`src/rtl/instr_fetch_unit_if.sv`:
```
// Fetch-stage bus bundle: the instruction-memory request/ack port, the
// decode-facing valid/ready port and the redirect input from execute.
// master = fetch unit side, slave = memory/decode/execute side.
interface instr_fetch_unit_if #(
    parameter int ADDR_W = 32
);
    logic              imem_req;
    logic [ADDR_W-1:0] imem_addr;
    logic              imem_ack;
    logic [31:0]       imem_rdata;
    logic [31:0]       instr_out;
    logic [ADDR_W-1:0] pc_out;
    logic              instr_valid;
    logic              instr_ready;
    logic              redirect;
    logic [ADDR_W-1:0] redirect_pc;

    modport master (
        output imem_req, imem_addr, instr_out, pc_out, instr_valid,
        input  imem_ack, imem_rdata, instr_ready, redirect, redirect_pc
    );

    modport slave (
        input  imem_req, imem_addr, instr_out, pc_out, instr_valid,
        output imem_ack, imem_rdata, instr_ready, redirect, redirect_pc
    );
endinterface

```
`src/rtl/instr_fetch_unit.sv`:
```
// Instruction-fetch stage: holds the PC, fetches one word per instruction
// over a req/ack handshake, presents it to decode under valid/ready, and
// squashes wrong-path fetches on branch/jump redirects.
// Optional performance counters are enabled by defining IF_PERF_CNT_EN.
module instr_fetch_unit #(
    parameter int                ADDR_W   = 32,
    parameter logic [ADDR_W-1:0] RESET_PC = '0,
    parameter int unsigned       PC_STEP  = 4
) (
    input  logic                      clk,
    input  logic                      reset,
    instr_fetch_unit_if.master        bus
`ifdef IF_PERF_CNT_EN
    ,
    output logic [31:0]               perf_fetched,
    output logic [31:0]               perf_squashed
`endif
);

    typedef enum logic [1:0] {
        S_FETCH,
        S_DRAIN,
        S_VALID
    } state_t;

    state_t            state;
    logic [ADDR_W-1:0] pc;
    logic [ADDR_W-1:0] pc_pending;
    logic [31:0]       instr_q;
    logic [ADDR_W-1:0] pc_out_q;
    logic [ADDR_W-1:0] redirect_target;

    // Redirect targets are always word aligned; the low bits are dropped.
    assign redirect_target = {bus.redirect_pc[ADDR_W-1:2], 2'b00};

    // The request keeps the old address in DRAIN so the outstanding
    // transfer completes on the bus before the redirect takes effect.
    assign bus.imem_req    = !reset && (state == S_FETCH || state == S_DRAIN);
    assign bus.imem_addr   = {pc[ADDR_W-1:2], 2'b00};
    assign bus.instr_valid = !reset && (state == S_VALID);
    assign bus.instr_out   = instr_q;
    assign bus.pc_out      = pc_out_q;

    // Fetch state machine with the PC and the registered decode outputs.
    // NOTE: sequential state uses non-blocking assignments so every register
    // samples pre-edge values regardless of statement order.
    always_ff @(posedge clk) begin
        if (reset) begin
            state      <= S_FETCH;
            pc         <= RESET_PC;
            pc_pending <= RESET_PC;
            instr_q    <= '0;
            pc_out_q   <= '0;
        end else begin
            case (state)
                S_FETCH: begin
                    if (bus.imem_ack) begin
                        if (bus.redirect) begin
                            pc <= redirect_target;
                        end else begin
                            instr_q  <= bus.imem_rdata;
                            pc_out_q <= pc;
                            state    <= S_VALID;
                        end
                    end else if (bus.redirect) begin
                        pc_pending <= redirect_target;
                        state      <= S_DRAIN;
                    end
                end
                S_DRAIN: begin
                    if (bus.imem_ack) begin
                        // A redirect landing with the ack is the newest one.
                        pc    <= bus.redirect ? redirect_target : pc_pending;
                        state <= S_FETCH;
                    end else if (bus.redirect) begin
                        pc_pending <= redirect_target;
                    end
                end
                S_VALID: begin
                    if (bus.redirect) begin
                        pc    <= redirect_target;
                        state <= S_FETCH;
                    end else if (bus.instr_ready) begin
                        pc    <= pc + ADDR_W'(PC_STEP);
                        state <= S_FETCH;
                    end
                end
                default: state <= S_FETCH;
            endcase
        end
    end

`ifdef IF_PERF_CNT_EN
    logic fetched_evt;
    logic squashed_evt;

    // Classify this cycle's events: accepted instruction or squashed work.
    // NOTE: every always_comb output gets a default first so no latch is inferred.
    always_comb begin
        fetched_evt  = 1'b0;
        squashed_evt = 1'b0;
        case (state)
            S_FETCH: squashed_evt = bus.imem_ack && bus.redirect;
            S_DRAIN: squashed_evt = bus.imem_ack;
            S_VALID: begin
                squashed_evt = bus.redirect;
                fetched_evt  = !bus.redirect && bus.instr_ready;
            end
            default: ;
        endcase
    end

    // Free-running wrap-around event counters.
    always_ff @(posedge clk) begin
        if (reset) begin
            perf_fetched  <= '0;
            perf_squashed <= '0;
        end else begin
            if (fetched_evt)  perf_fetched  <= perf_fetched + 32'd1;
            if (squashed_evt) perf_squashed <= perf_squashed + 32'd1;
        end
    end
`endif

endmodule

```
`src/flat_wrapper.sv`:
```
// flat-port wrapper written by rule: the top's interface ports become plain ports
module instr_fetch_unit_flat 
#(
    parameter int                ADDR_W   = 32,
    parameter logic [ADDR_W-1:0] RESET_PC = '0,
    parameter int unsigned       PC_STEP  = 4
)
  (clk, reset, bus_imem_req, bus_imem_addr, bus_instr_out, bus_pc_out, bus_instr_valid, bus_imem_ack, bus_imem_rdata, bus_instr_ready, bus_redirect, bus_redirect_pc);
  instr_fetch_unit_if #(.ADDR_W(ADDR_W)) bus_i ();
  input  logic clk;
  input  logic reset;
  output wire logic [$bits(bus_i.imem_req)-1:0] bus_imem_req;
  output wire logic [$bits(bus_i.imem_addr)-1:0] bus_imem_addr;
  output wire logic [$bits(bus_i.instr_out)-1:0] bus_instr_out;
  output wire logic [$bits(bus_i.pc_out)-1:0] bus_pc_out;
  output wire logic [$bits(bus_i.instr_valid)-1:0] bus_instr_valid;
  input wire logic [$bits(bus_i.imem_ack)-1:0] bus_imem_ack;
  input wire logic [$bits(bus_i.imem_rdata)-1:0] bus_imem_rdata;
  input wire logic [$bits(bus_i.instr_ready)-1:0] bus_instr_ready;
  input wire logic [$bits(bus_i.redirect)-1:0] bus_redirect;
  input wire logic [$bits(bus_i.redirect_pc)-1:0] bus_redirect_pc;
  assign bus_imem_req = bus_i.imem_req;
  assign bus_imem_addr = bus_i.imem_addr;
  assign bus_instr_out = bus_i.instr_out;
  assign bus_pc_out = bus_i.pc_out;
  assign bus_instr_valid = bus_i.instr_valid;
  assign bus_i.imem_ack = bus_imem_ack;
  assign bus_i.imem_rdata = bus_imem_rdata;
  assign bus_i.instr_ready = bus_instr_ready;
  assign bus_i.redirect = bus_redirect;
  assign bus_i.redirect_pc = bus_redirect_pc;
  instr_fetch_unit #(.ADDR_W(ADDR_W), .RESET_PC(RESET_PC), .PC_STEP(PC_STEP)) u_core (.clk(clk), .reset(reset), .bus(bus_i));
endmodule
```
`config.mk`:
```
export PLATFORM = ihp-sg13g2
export DESIGN_NAME = instr_fetch_unit_flat
export DESIGN_NICKNAME = d
export VERILOG_FILES = /design/src/rtl/instr_fetch_unit_if.sv /design/src/rtl/instr_fetch_unit.sv /design/src/flat_wrapper.sv
export SDC_FILE = /design/constraint.sdc
export NUM_CORES = 1
export LEC_CHECK = 0
export BUFFER_PORTS_ARGS = -buffer_cell sg13g2_buf_2
export CORE_UTILIZATION = 50
export CTS_BUF_LIST = sg13g2_buf_8 sg13g2_buf_16
export CTS_CLUSTER_DIAMETER = 60
export CTS_CLUSTER_SIZE = 4
export DETAILED_ROUTE_END_ITERATION = 10
export MAX_ROUTING_LAYER = Metal4
export PLACE_DENSITY = 0.75
export SLEW_MARGIN = 30
export SYNTH_ARGS = -nofsm -noshare
export SYNTH_HDL_FRONTEND = slang
export SYNTH_SLANG_ARGS = --single-unit
```
`constraint.sdc`:
```
create_clock -name clk -period 2.2 [get_ports clk]
set_input_delay 0 -clock clk [delete_from_list [all_inputs] [get_ports clk]]
set_output_delay 0 -clock clk [all_outputs]
set_load 0.01 [all_outputs]
```
==> impl_metrics.py, run 1 <==
metrics = {
    "drt": {
        "vias_per_cell": 5.707,
        "metal2Wirelength_um": 16100,
        "num_vias": 7562,
        "wl_um": 32000,
        "route.metal4.wl_um": 1302,
        "first_pass_iters": 5,
        "post_route_ant_nets": 0,
        "post_drt_wl_per_cell_um": 24.15,
        "route.detailed.drc": 0,
        "metal3_wirelength_um": 14590,
        "drt_iter0_drc": 524,
    },
    "logic_synthesis": {
        "synthesis.instances": 930,
        "post-synth-top-area-fraction_pct": 47.22,
        "register_area_share_after_synthesis_pct": 47.22,
        "ys_ff_latch": 130,
        "ys_dominant_reg_cell": "sg13g2_dfrbpq_1",
        "yosysTopAreaCell": "sg13g2_dfrbpq_1",
        "synth_common_cells": "217 x sg13g2_nand2_1, 130 x sg13g2_dfrbpq_1, 127 x sg13g2_a21oi_1",
        "ys_top_cells_by_area": "sg13g2_dfrbpq_1 47%, sg13g2_nand2_1 12%, sg13g2_a21oi_1 8.5%, sg13g2_buf_1 5.2%, sg13g2_o21ai_1 3.8%",
        "syn_area_mm2": 0.01349,
        "synth_warnings": 1,
        "ys_types": 34,
        "synth_most_common_cell": "sg13g2_nand2_1",
        "postSynthAreaPerCell_um2": 14.50,
    },
    "floorplanning": {
        "rows": 43,
        "core_region_area_mm2": 0.02660,
        "die_x_um": 199.2,
        "dieArea_mm2": 0.03969,
        "floorplan.initialDensity_pct": 50.69,
        "floorplan.io_pins": 167,
        "tapCellCount": 0,
        "floorplan.die.height_um": 199.2,
    },
    "critical_path": {
        "regToRegEndpoint": "u_core.pc[27]",
        "worst_ep_arrival_time_ns": 1.97,
        "critical_path.reg2reg.startpoint": "u_core.pc[10]",
        "r2r.worst_path.cells": 5,
        "critical_path.max_fanout": 8,
        "setup.worst_path.end_class": "flip-flop",
        "regToRegSetupSlack_ns": 0.47,
        "worst_ep_required_time_ns": 2.44,
        "worst_setup_path_class": "flip-flop to flip-flop",
        "critPathLaunchType": "flip-flop",
    },
    "cts": {
        "number_of_h_tree_levels": 5,
        "clk_path_buf_depth": 3,
        "cts-resized-gates": 0,
        "clock_latency_ns": 0.37,
        "tritoncts_num_sinks": 130,
        "clk_pin_slew_worst_paths_ns": 0.03,
        "cts-buffers-inserted": 49,
        "clock_tree_from_tritoncts": "built",
        "cts-root-buf": "sg13g2_buf_8",
    },
    "placement": {
        "gp_congestion": 0.6080,
        "dpl.hpwl_um": 24140,
        "place.port_buffers": 162,
        "dp_slack_ns": 0.5497,
    },
    "global_routing": {
        "gr-usage-all-layers_pct": 14.69,
        "wire_length_of_the_first_global_routing_pass_um": 48950,
        "gr-total-overflow": 0,
        "grt_start_max_net_pins": 17,
        "globalRoutemetal2Util_pct": 26.47,
        "metal4_usage_pct": 0.01119,
        "grt_pass1_vias": 7427,
        "globalRoute.busiestLayer": "Metal2",
        "grt_antenna_before_repair": 0,
        "use_metal3_pct": 16.97,
    },
    "min_path": {
        "worstHoldEndpoint": "u_core.pc[10]",
        "min-delay-start": "bus_redirect",
        "hold_path_depth": 5,
        "hold_class": "primary input to flip-flop",
    },
    "sta": {
        "finClkSkew_ns": 0.008695,
        "final_critical_path_setup_slack_ns": 0.4715,
        "fin_tns_setup_ns": 0,
        "timing.final.crit_period_ns": 1.729,
        "transition_time_of_the_tightest_slew_check_pin_ns": 0.4503,
        "drv_fanout": 1,
        "hold_ws_ns": 0.06318,
        "hold_violations": 0,
        "final_count_of_negative_setup_slack_endpoints": 0,
        "slew_viol_final": 0,
        "rsz_0062_raised_after_global_routing": "no",
        "clock.fmax_mhz": 578.5,
        "max-slew-margin-rel_pct": 82.04,
        "layout_worst_path_cycle_share_pct": 78.57,
    },
    "final_layout": {
        "area.growth.synth_to_final_pct": 35.68,
        "finish.net_count": 1394,
        "fillCellCount": 1286,
        "post_route_cells_drive_above_1_share_pct": 16.30,
        "utilization_pct": 68.78,
        "n_antenna_cell": 0,
    },
    "power": {
        "worst_ir_drop_on_vdd_uv": 5089,
        "p_leak_uw": 0.6435,
        "power.density_cell_area_mw_per_mm2": 386.4,
        "totalPowerFinal_uw": 7071,
    },
    "outcome": {
        "failed_checks": "fanout limit",
        "run_status": "finished, violations left",
    },
    "flow_run": {
        "max_cap_viol_count": 0,
    },
}
## flip-flops by register name (all words and copies together), names as in the netlist
signal                cells
u_core.bus.instr_out     32
u_core.state              2
u_core.pc                32
u_core.bus.pc_out        32
u_core.pc_pending        32
## power by group
part | internal [µW] | switching (µW)
Clock | 2150 | 876
Sequential | 3350 | 72.2
Combinational | 274 | 345
## metal layers
layer | share of wire (%) | vias up
Metal5 | 0 | -
Metal4 | 4.1 | 0
Metal3 | 46 | 241
Metal2 | 50 | 3408
Metal1 | - | 3913
## cell usage in the layout (no fill, tap or decap), types with 12 or more instances in the layout
master,synthesis,layout
sg13g2_buf_16,1,16
sg13g2_dlygate4sd3_1,0,66
sg13g2_a221oi_1,33,33
sg13g2_nand2_1,217,217
sg13g2_nand3_1,28,28
sg13g2_a21oi_1,127,127
sg13g2_buf_8,2,33
sg13g2_nor2_1,22,22
sg13g2_nor4_1,13,13
sg13g2_nand3b_1,12,12
sg13g2_nand4_1,15,15
sg13g2_o21ai_1,57,57
sg13g2_and2_1,12,12
sg13g2_inv_1,34,36
sg13g2_tiehi,1,130
sg13g2_buf_2,13,163
sg13g2_dfrbpq_1,130,130
sg13g2_nand2b_1,36,36
sg13g2_buf_1,97,98
## timing repair
item / CTS / global route
endpoints found under the hold margin: 98 / 0
endpoints found under the setup margin: 0 / 0
setup buffers: 0 / 0
hold buffers: 66 / 0
## worst max-delay path by stage
stage / slack (ns) / start / endpoint / cells past startpoint
floorplan: 0.92 / u_core.pc[2] / u_core.pc[23] / 7
global placement: 0.58 / u_core.pc[13] / u_core.pc[27] / 5
detailed placement: 0.55 / u_core.pc[10] / u_core.pc[27] / 5
CTS: 0.54 / u_core.pc[10] / u_core.pc[27] / 5
global route: 0.34 / u_core.state[1] / u_core.bus.instr_out[24] / 7
finish: 0.47 / u_core.pc[10] / u_core.pc[27] / 5
## worst max-delay path, cell delays in order (launching register included)
cell	delay [ns]
sg13g2_dfrbpq_1	0.24
sg13g2_nand4_1	0.39
sg13g2_nor4_2	0.45
sg13g2_nand4_1	0.29
sg13g2_or3_1	0.18
sg13g2_nand4_1	0.05
## cells by family after synthesis
kind of cell,Yosys count,share of synthesized area (%)
compound gates,236,17.61
xor+xnor,9,0.9687
buf+inv,149,8.368
flops,130,47.22
mux,6,0.8072
other cells,2,0.1076
simple gates,398,24.92
## area by class of cell
type	count	area, µm²	share of cell area (%)
Clock inverter	2	10.89	0.05949
Timing Repair Buffer	329	3297	18.02
Clock buffer	49	1504	8.220
Sequential cell	130	6369	34.80
Inverter	34	185.1	1.011
Multi-Input combinational cell	649	5975	32.65
Tie cell	132	958.0	5.236
## per-stage QoR
stage / cells / area, µm²
2_1_floorplan: 1060 / 14430
3_3_place_gp: 1208 / 15710
3_5_place_dp: 1208 / 15710
4_1_cts: 1325 / 18300
5_1_grt: 1325 / 18300
6_report: 1325 / 18300
Note: power is estimated with default switching activity, not from simulation.
==> inputs of run 2 (changes only) <==
- PLACE_DENSITY: 0.75 -> 0.78
- clock period: 2.2 -> 1.5 ns (I/O delays scaled with it)
==> run 2 against run 1 <==
- the flow still finishes with violations (fanout limit)
- critical path depth did not move
- flip-flop and latch count unchanged
- sequential power rose by 46%
- highest routed layer unchanged
- cell area grew 2.3%
- worst setup slack worse by 0.36 ns
==> impl_metrics.py, run 2 (synthesis results as in run 1) <==
metrics = {
    "drt": {
        "route.metal4.wl_um": 1217,
        "first_pass_iters": 4,
        "post_route_ant_nets": 0,
        "highest-signal-layer": "Metal4",
        "metal2Wirelength_um": 16800,
        "drt_iter0_drc": 431,
        "wl_um": 32940,
        "vias_per_cell": 5.590,
        "route.detailed.drc": 0,
        "metal3_wirelength_um": 14920,
        "post_drt_wl_per_cell_um": 23.96,
        "num_vias": 7686,
    },
    "critical_path": {
        "worstSetupStartpoint": "u_core.pc[27]",
        "critical_path.cell_chain": "nand4_1, nor4_1, nand3_1, or4_1, nand3_1",
        "critPathLaunchType": "flip-flop",
        "regToRegEndpoint": "u_core.pc[31]",
        "crit_buf_inv": 0,
        "critical-path-top-delay-family": "simple AND/OR/NAND/NOR gates",
        "worst_setup_path_class": "flip-flop to flip-flop",
        "r2r.worst_path.cells": 5,
        "critical_path.reg2reg.startpoint": "u_core.pc[27]",
        "regToRegSetupSlack_ns": 0.11,
        "crit_top_cell": "sg13g2_nand3_1",
        "setup.worst_path.end_class": "flip-flop",
        "critical_path.max_fanout": 6,
        "critical_path_depth": 5,
        "critPathMaxStageDelay_ns": 0.37,
        "cp_max_stage_cell": "sg13g2_nor4_1",
        "worst_ep_arrival_time_ns": 1.64,
        "worst_ep_required_time_ns": 1.75,
        "critPathCapture": "u_core.pc[31]",
    },
    "placement": {
        "place.port_buffers": 162,
        "gp_congestion": 0.6105,
        "post-place-cells": 1254,
        "dpl.hpwl_um": 25140,
    },
    "power": {
        "power.density_cell_area_mw_per_mm2": 556.8,
        "totalPowerFinal_uw": 10420,
        "p_leak_uw": 0.6180,
        "worst_ir_drop_on_vdd_uv": 8292,
    },
    "sta": {
        "final_count_of_negative_setup_slack_endpoints": 0,
        "hold_ws_ns": 0.1607,
        "finClkSkew_ns": 0.02856,
        "drv_fanout": 1,
        "clock.fmax_mhz": 722.0,
        "layout_worst_path_cycle_share_pct": 92.34,
        "hold_violations": 0,
        "slew_viol_final": 0,
        "timing.final.crit_period_ns": 1.385,
        "max-slew-margin-rel_pct": 86.25,
        "transition_time_of_the_tightest_slew_check_pin_ns": 0.3448,
    },
    "outcome": {
        "run_status": "finished, violations left",
        "failed_checks": "fanout limit",
    },
    "cts": {
        "clock_latency_ns": 0.39,
        "number_of_h_tree_levels": 5,
        "cts-buffers-inserted": 49,
        "clock_tree_from_tritoncts": "built",
        "tritoncts_num_sinks": 130,
        "clk_pin_slew_worst_paths_ns": 0.02,
        "cts-root-buf": "sg13g2_buf_8",
        "clk_path_buf_depth": 3,
    },
    "final_layout": {
        "n_antenna_cell": 0,
        "post_route_cells_drive_above_1_share_pct": 17.60,
        "most_common_cell_after_layout_fill_and_taps_aside": "sg13g2_nand2_1",
        "finish.net_count": 1444,
        "area.growth.synth_to_final_pct": 38.83,
        "layout.cells.non_filler": 1375,
        "most-common-layout-cells": "216 x sg13g2_nand2_1, 187 x sg13g2_buf_2, 130 x sg13g2_dfrbpq_1, 130 x sg13g2_tiehi, 127 x sg13g2_a21oi_1",
        "fillCellCount": 1277,
    },
    "floorplanning": {
        "rows": 43,
        "dieArea_mm2": 0.03969,
        "floorplan.die.height_um": 199.2,
        "die_x_um": 199.2,
        "tapCellCount": 0,
        "core_region_area_mm2": 0.02660,
        "floorplan.initialDensity_pct": 50.69,
        "floorplan.io_pins": 167,
    },
    "global_routing": {
        "grt_start_max_net_pins": 17,
        "wire_length_of_the_first_global_routing_pass_um": 50650,
        "grt_pass1_vias": 7767,
        "grt_antenna_before_repair": 0,
        "gr-usage-all-layers_pct": 15.20,
        "gr-total-overflow": 0,
    },
    "min_path": {
        "hold_class": "primary input to flip-flop",
    },
    "flow_run": {
        "max_cap_viol_count": 0,
    },
}
-- run 2: per-layer routing --
metal,vias to the layer above,global-route usage (%)
Metal1,4012,-
Metal3,205,17.80
Metal5,-,-
Metal2,3469,26.94
Metal4,0,0.1231
-- run 2: layout make-up --
class	count	area, µm²	area share [%]
sequential	130	6369	34.01
multi-input combinational	649	5991	32.00
tie	132	958.0	5.117
timing repair buffer	379	3705	19.79
inverter	34	185.1	0.9885
clock inverter	2	10.89	0.05815
clock buffer	49	1504	8.034
-- run 2: where the power goes --
| group | total [µW] | internal, µW | switching, µW |
|---|---|---|---|
| sequential | 4990 | 4910 | 76.2 |
| clock | 4450 | 3160 | 1290 |
| combinational | 987 | 431 | 555 |
| total | 10400 | 8510 | 1920 |
-- run 2: worst min-delay path by stage --
stage / from / cells after the start / to
3_5_place_dp: bus_imem_rdata[9] / 3 / u_core.bus.instr_out[9]
6_report: bus_imem_rdata[1] / 4 / u_core.bus.instr_out[1]
5_1_grt: bus_imem_rdata[1] / 4 / u_core.bus.instr_out[1]
4_1_cts: bus_imem_rdata[9] / 4 / u_core.bus.instr_out[9]
3_3_place_gp: bus_imem_rdata[9] / 3 / u_core.bus.instr_out[9]
2_1_floorplan: reset / 1 / bus_instr_valid
-- run 2: worst register-to-register path, stage by stage (launching register included) --
cell	delay, ns
sg13g2_dfrbpq_1	0.23
sg13g2_nand4_1	0.24
sg13g2_nor4_1	0.37
sg13g2_nand3_1	0.20
sg13g2_or4_1	0.19
sg13g2_nand3_1	0.04
-- run 2: per-stage QoR --
step / setup TNS, ns / cell area [µm²] / worst slack, ns / utilization (%)
3_3_place_gp: 0 / 16070 / 0.1716 / 60.40
4_1_cts: 0 / 18660 / 0.1053 / 70.15
3_5_place_dp: 0 / 16070 / 0.1405 / 60.40
6_report: 0 / 18720 / 0.1149 / 70.37
5_1_grt: -0.002201 / 18720 / -0.002201 / 70.37
2_1_floorplan: 0 / 14430 / 0.2232 / -
-- run 2: what timing repair did --
action,4_1_cts,5_1_grt
endpoints found under the setup margin,0,14
resized for setup,0,11
hold buffers,66,0
setup buffers,0,4
hold endpoints to repair,88,0
==> inputs of run 3 (changes only) <==
- clock period: 1.5 -> 1.2 ns (I/O delays scaled with it)
==> run 3 against run 2 <==
- the flow finishes with violations (fanout limit, setup timing)
- clock power increased by 26%
- core utilization increased by 4.6 points
- clock skew decreased by 0.016 ns
- wire length increased by 10%
- flip-flop and latch count unchanged
- total power increased by 27%
- hold slack got worse by 0.043 ns
- global-route usage increased by 1.1 points
==> impl_metrics.py, run 3 (synthesis results as in run 1) <==
metrics = {
    "critical_path": {
        "critical-path-top-delay-family": "simple AND/OR/NAND/NOR gates",
        "worst_ep_required_time_ns": 1.44,
        "critical_path.max_fanout": 4,
        "cp_max_stage_cell": "sg13g2_nor4_2",
        "setup.worst_path.end_class": "flip-flop",
        "crit_top_cell": "sg13g2_nand4_1",
        "critPathLaunchType": "flip-flop",
        "worst_ep_arrival_time_ns": 1.58,
        "critPathMaxStageDelay_ns": 0.21,
        "crit_buf_inv": 2,
        "worst_setup_path_class": "flip-flop to flip-flop",
        "critical_path.cell_chain": "nand4_1, buf_4, nor4_2, buf_1, nand4_1, or3_1, nand4_1",
    },
    "cts": {
        "clock_tree_from_tritoncts": "built",
        "clk_pin_slew_worst_paths_ns": 0.02,
        "cts-root-buf": "sg13g2_buf_8",
        "cts-buffers-inserted": 49,
        "clock_latency_ns": 0.37,
        "clk_path_buf_depth": 3,
        "number_of_h_tree_levels": 5,
        "tritoncts_num_sinks": 130,
    },
    "global_routing": {
        "grt_start_max_net_pins": 17,
        "gr-total-overflow": 0,
        "wire_length_of_the_first_global_routing_pass_um": 54800,
        "grt_pass1_vias": 8373,
        "grt_antenna_before_repair": 0,
        "gr-usage-all-layers_pct": 16.34,
    },
    "final_layout": {
        "most_common_cell_after_layout_fill_and_taps_aside": "sg13g2_nand2_1",
        "post_route_cells_drive_above_1_share_pct": 22.98,
        "n_antenna_cell": 0,
        "most-common-layout-cells": "215 x sg13g2_nand2_1, 207 x sg13g2_buf_2, 135 x sg13g2_buf_1, 130 x sg13g2_tiehi, 122 x sg13g2_dfrbpq_1",
        "area.growth.synth_to_final_pct": 47.81,
        "design_area_mm2": 0.01993,
        "finish.net_count": 1511,
    },
    "drt": {
        "post_route_ant_nets": 0,
        "post_drt_wl_per_cell_um": 25.11,
        "first_pass_iters": 5,
        "metal3_wirelength_um": 15700,
        "num_vias": 8283,
        "route.metal4.wl_um": 2099,
        "route.detailed.drc": 0,
        "metal2Wirelength_um": 18480,
        "vias_per_cell": 5.732,
        "drt_iter0_drc": 748,
        "wl_um": 36280,
        "highest-signal-layer": "Metal4",
    },
    "power": {
        "p_leak_uw": 0.5850,
        "totalPowerFinal_uw": 13270,
        "power.density_cell_area_mw_per_mm2": 665.8,
        "worst_ir_drop_on_vdd_uv": 16750,
    },
    "sta": {
        "max-slew-margin-rel_pct": 90.16,
        "final_count_of_negative_setup_slack_endpoints": 18,
        "final_critical_path_setup_slack_ns": -0.1409,
        "slew_viol_final": 0,
        "clock.fmax_mhz": 745.7,
        "transition_time_of_the_tightest_slew_check_pin_ns": 0.2467,
        "layout_worst_path_cycle_share_pct": 111.7,
        "finClkSkew_ns": 0.01278,
        "timing.final.crit_period_ns": 1.341,
        "drv_fanout": 1,
        "rsz_0062_raised_after_global_routing": "yes",
        "hold_violations": 0,
    },
    "flow_run": {
        "max_cap_viol_count": 0,
    },
    "placement": {
        "place.port_buffers": 162,
        "dpl.hpwl_um": 26050,
        "dpl-instance-area_mm2": 0.01664,
        "gp_congestion": 0.6240,
    },
    "floorplanning": {
        "rows": 43,
        "die_x_um": 199.2,
        "floorplan.io_pins": 167,
        "tapCellCount": 0,
        "floorplan.initialDensity_pct": 50.69,
        "floorplan.die.height_um": 199.2,
        "dieArea_mm2": 0.03969,
        "core_region_area_mm2": 0.02660,
    },
    "outcome": {
        "failed_checks": "fanout limit, setup timing",
        "run_status": "finished, violations left",
    },
    "min_path": {
        "hold_class": "primary input to flip-flop",
    },
}
[run 3: worst paths after layout]
path	from	endpoint	slack (ns)	cells after the start
setup / recovery	u_core.pc[2]	u_core.pc[27]	-0.14	7
hold / removal	bus_redirect	u_core.state[1]	0.12	4
setup reg to reg	u_core.pc[2]	u_core.pc[27]	-0.14	7
hold reg to reg	u_core.pc_pending[1]	u_core.pc_pending[1]	0.27	1
[run 3: repair_timing]
action,in CTS,in global routing
pin swaps,32,30
setup endpoints to repair,24,106
hold endpoints to repair,96,0
gates resized for setup,31,52
hold buffers,66,0
setup buffers,11,17
[run 3: cell type report]
cell class | count | area [µm²]
clock buffers | 49 | 1504
fillers | 1129 | 6670
multi-input cells | 649 | 6167
clock inverters | 5 | 27.22
flip-flops and latches | 130 | 6383
inverters | 34 | 186.9
tie cells | 132 | 958.0
repair buffers | 446 | 4708
[run 3: metal layers]
layer / vias to the layer above / track usage, %
Metal2: 3779 / 29.23
Metal1: 4157 / -
Metal5: - / -
Metal3: 347 / 18.60
Metal4: 0 / 0.5483
[run 3: metrics by stage]
| stage | TNS [ns] | util, % | setup WS, ns | hold WS (ns) | instances |
|---|---|---|---|---|---|
| final | -1.206 | 74.93 | -0.1409 | 0.1181 | 1445 |
| after global routing | -3.770 | 74.93 | -0.2519 | 0.1048 | 1445 |
| after CTS | -0.4343 | 73.37 | -0.06557 | 0.08660 | 1431 |
| after detailed placement | -2.333 | 62.53 | -0.1801 | 0.1753 | 1301 |
| after global placement | -0.7917 | 62.48 | -0.1396 | 0.1666 | 1299 |
| after floorplan | -0.1051 | - | -0.03702 | 0.04963 | 1060 |
[run 3: worst reg2reg max path, stage by stage (launching register included)]
cell             delay (ns)
sg13g2_dfrbpq_2        0.18
sg13g2_nand4_1         0.13
sg13g2_buf_4           0.12
sg13g2_nor4_2          0.22
sg13g2_buf_1           0.13
sg13g2_nand4_1         0.19
sg13g2_or3_1           0.20
sg13g2_nand4_1         0.05
[run 3: where the power goes]
group / internal (µW) / switching (µW) / total [µW]
combinational: 669 / 781 / 1450
sequential: 6140 / 76.8 / 6220
clock: 3960 / 1640 / 5600
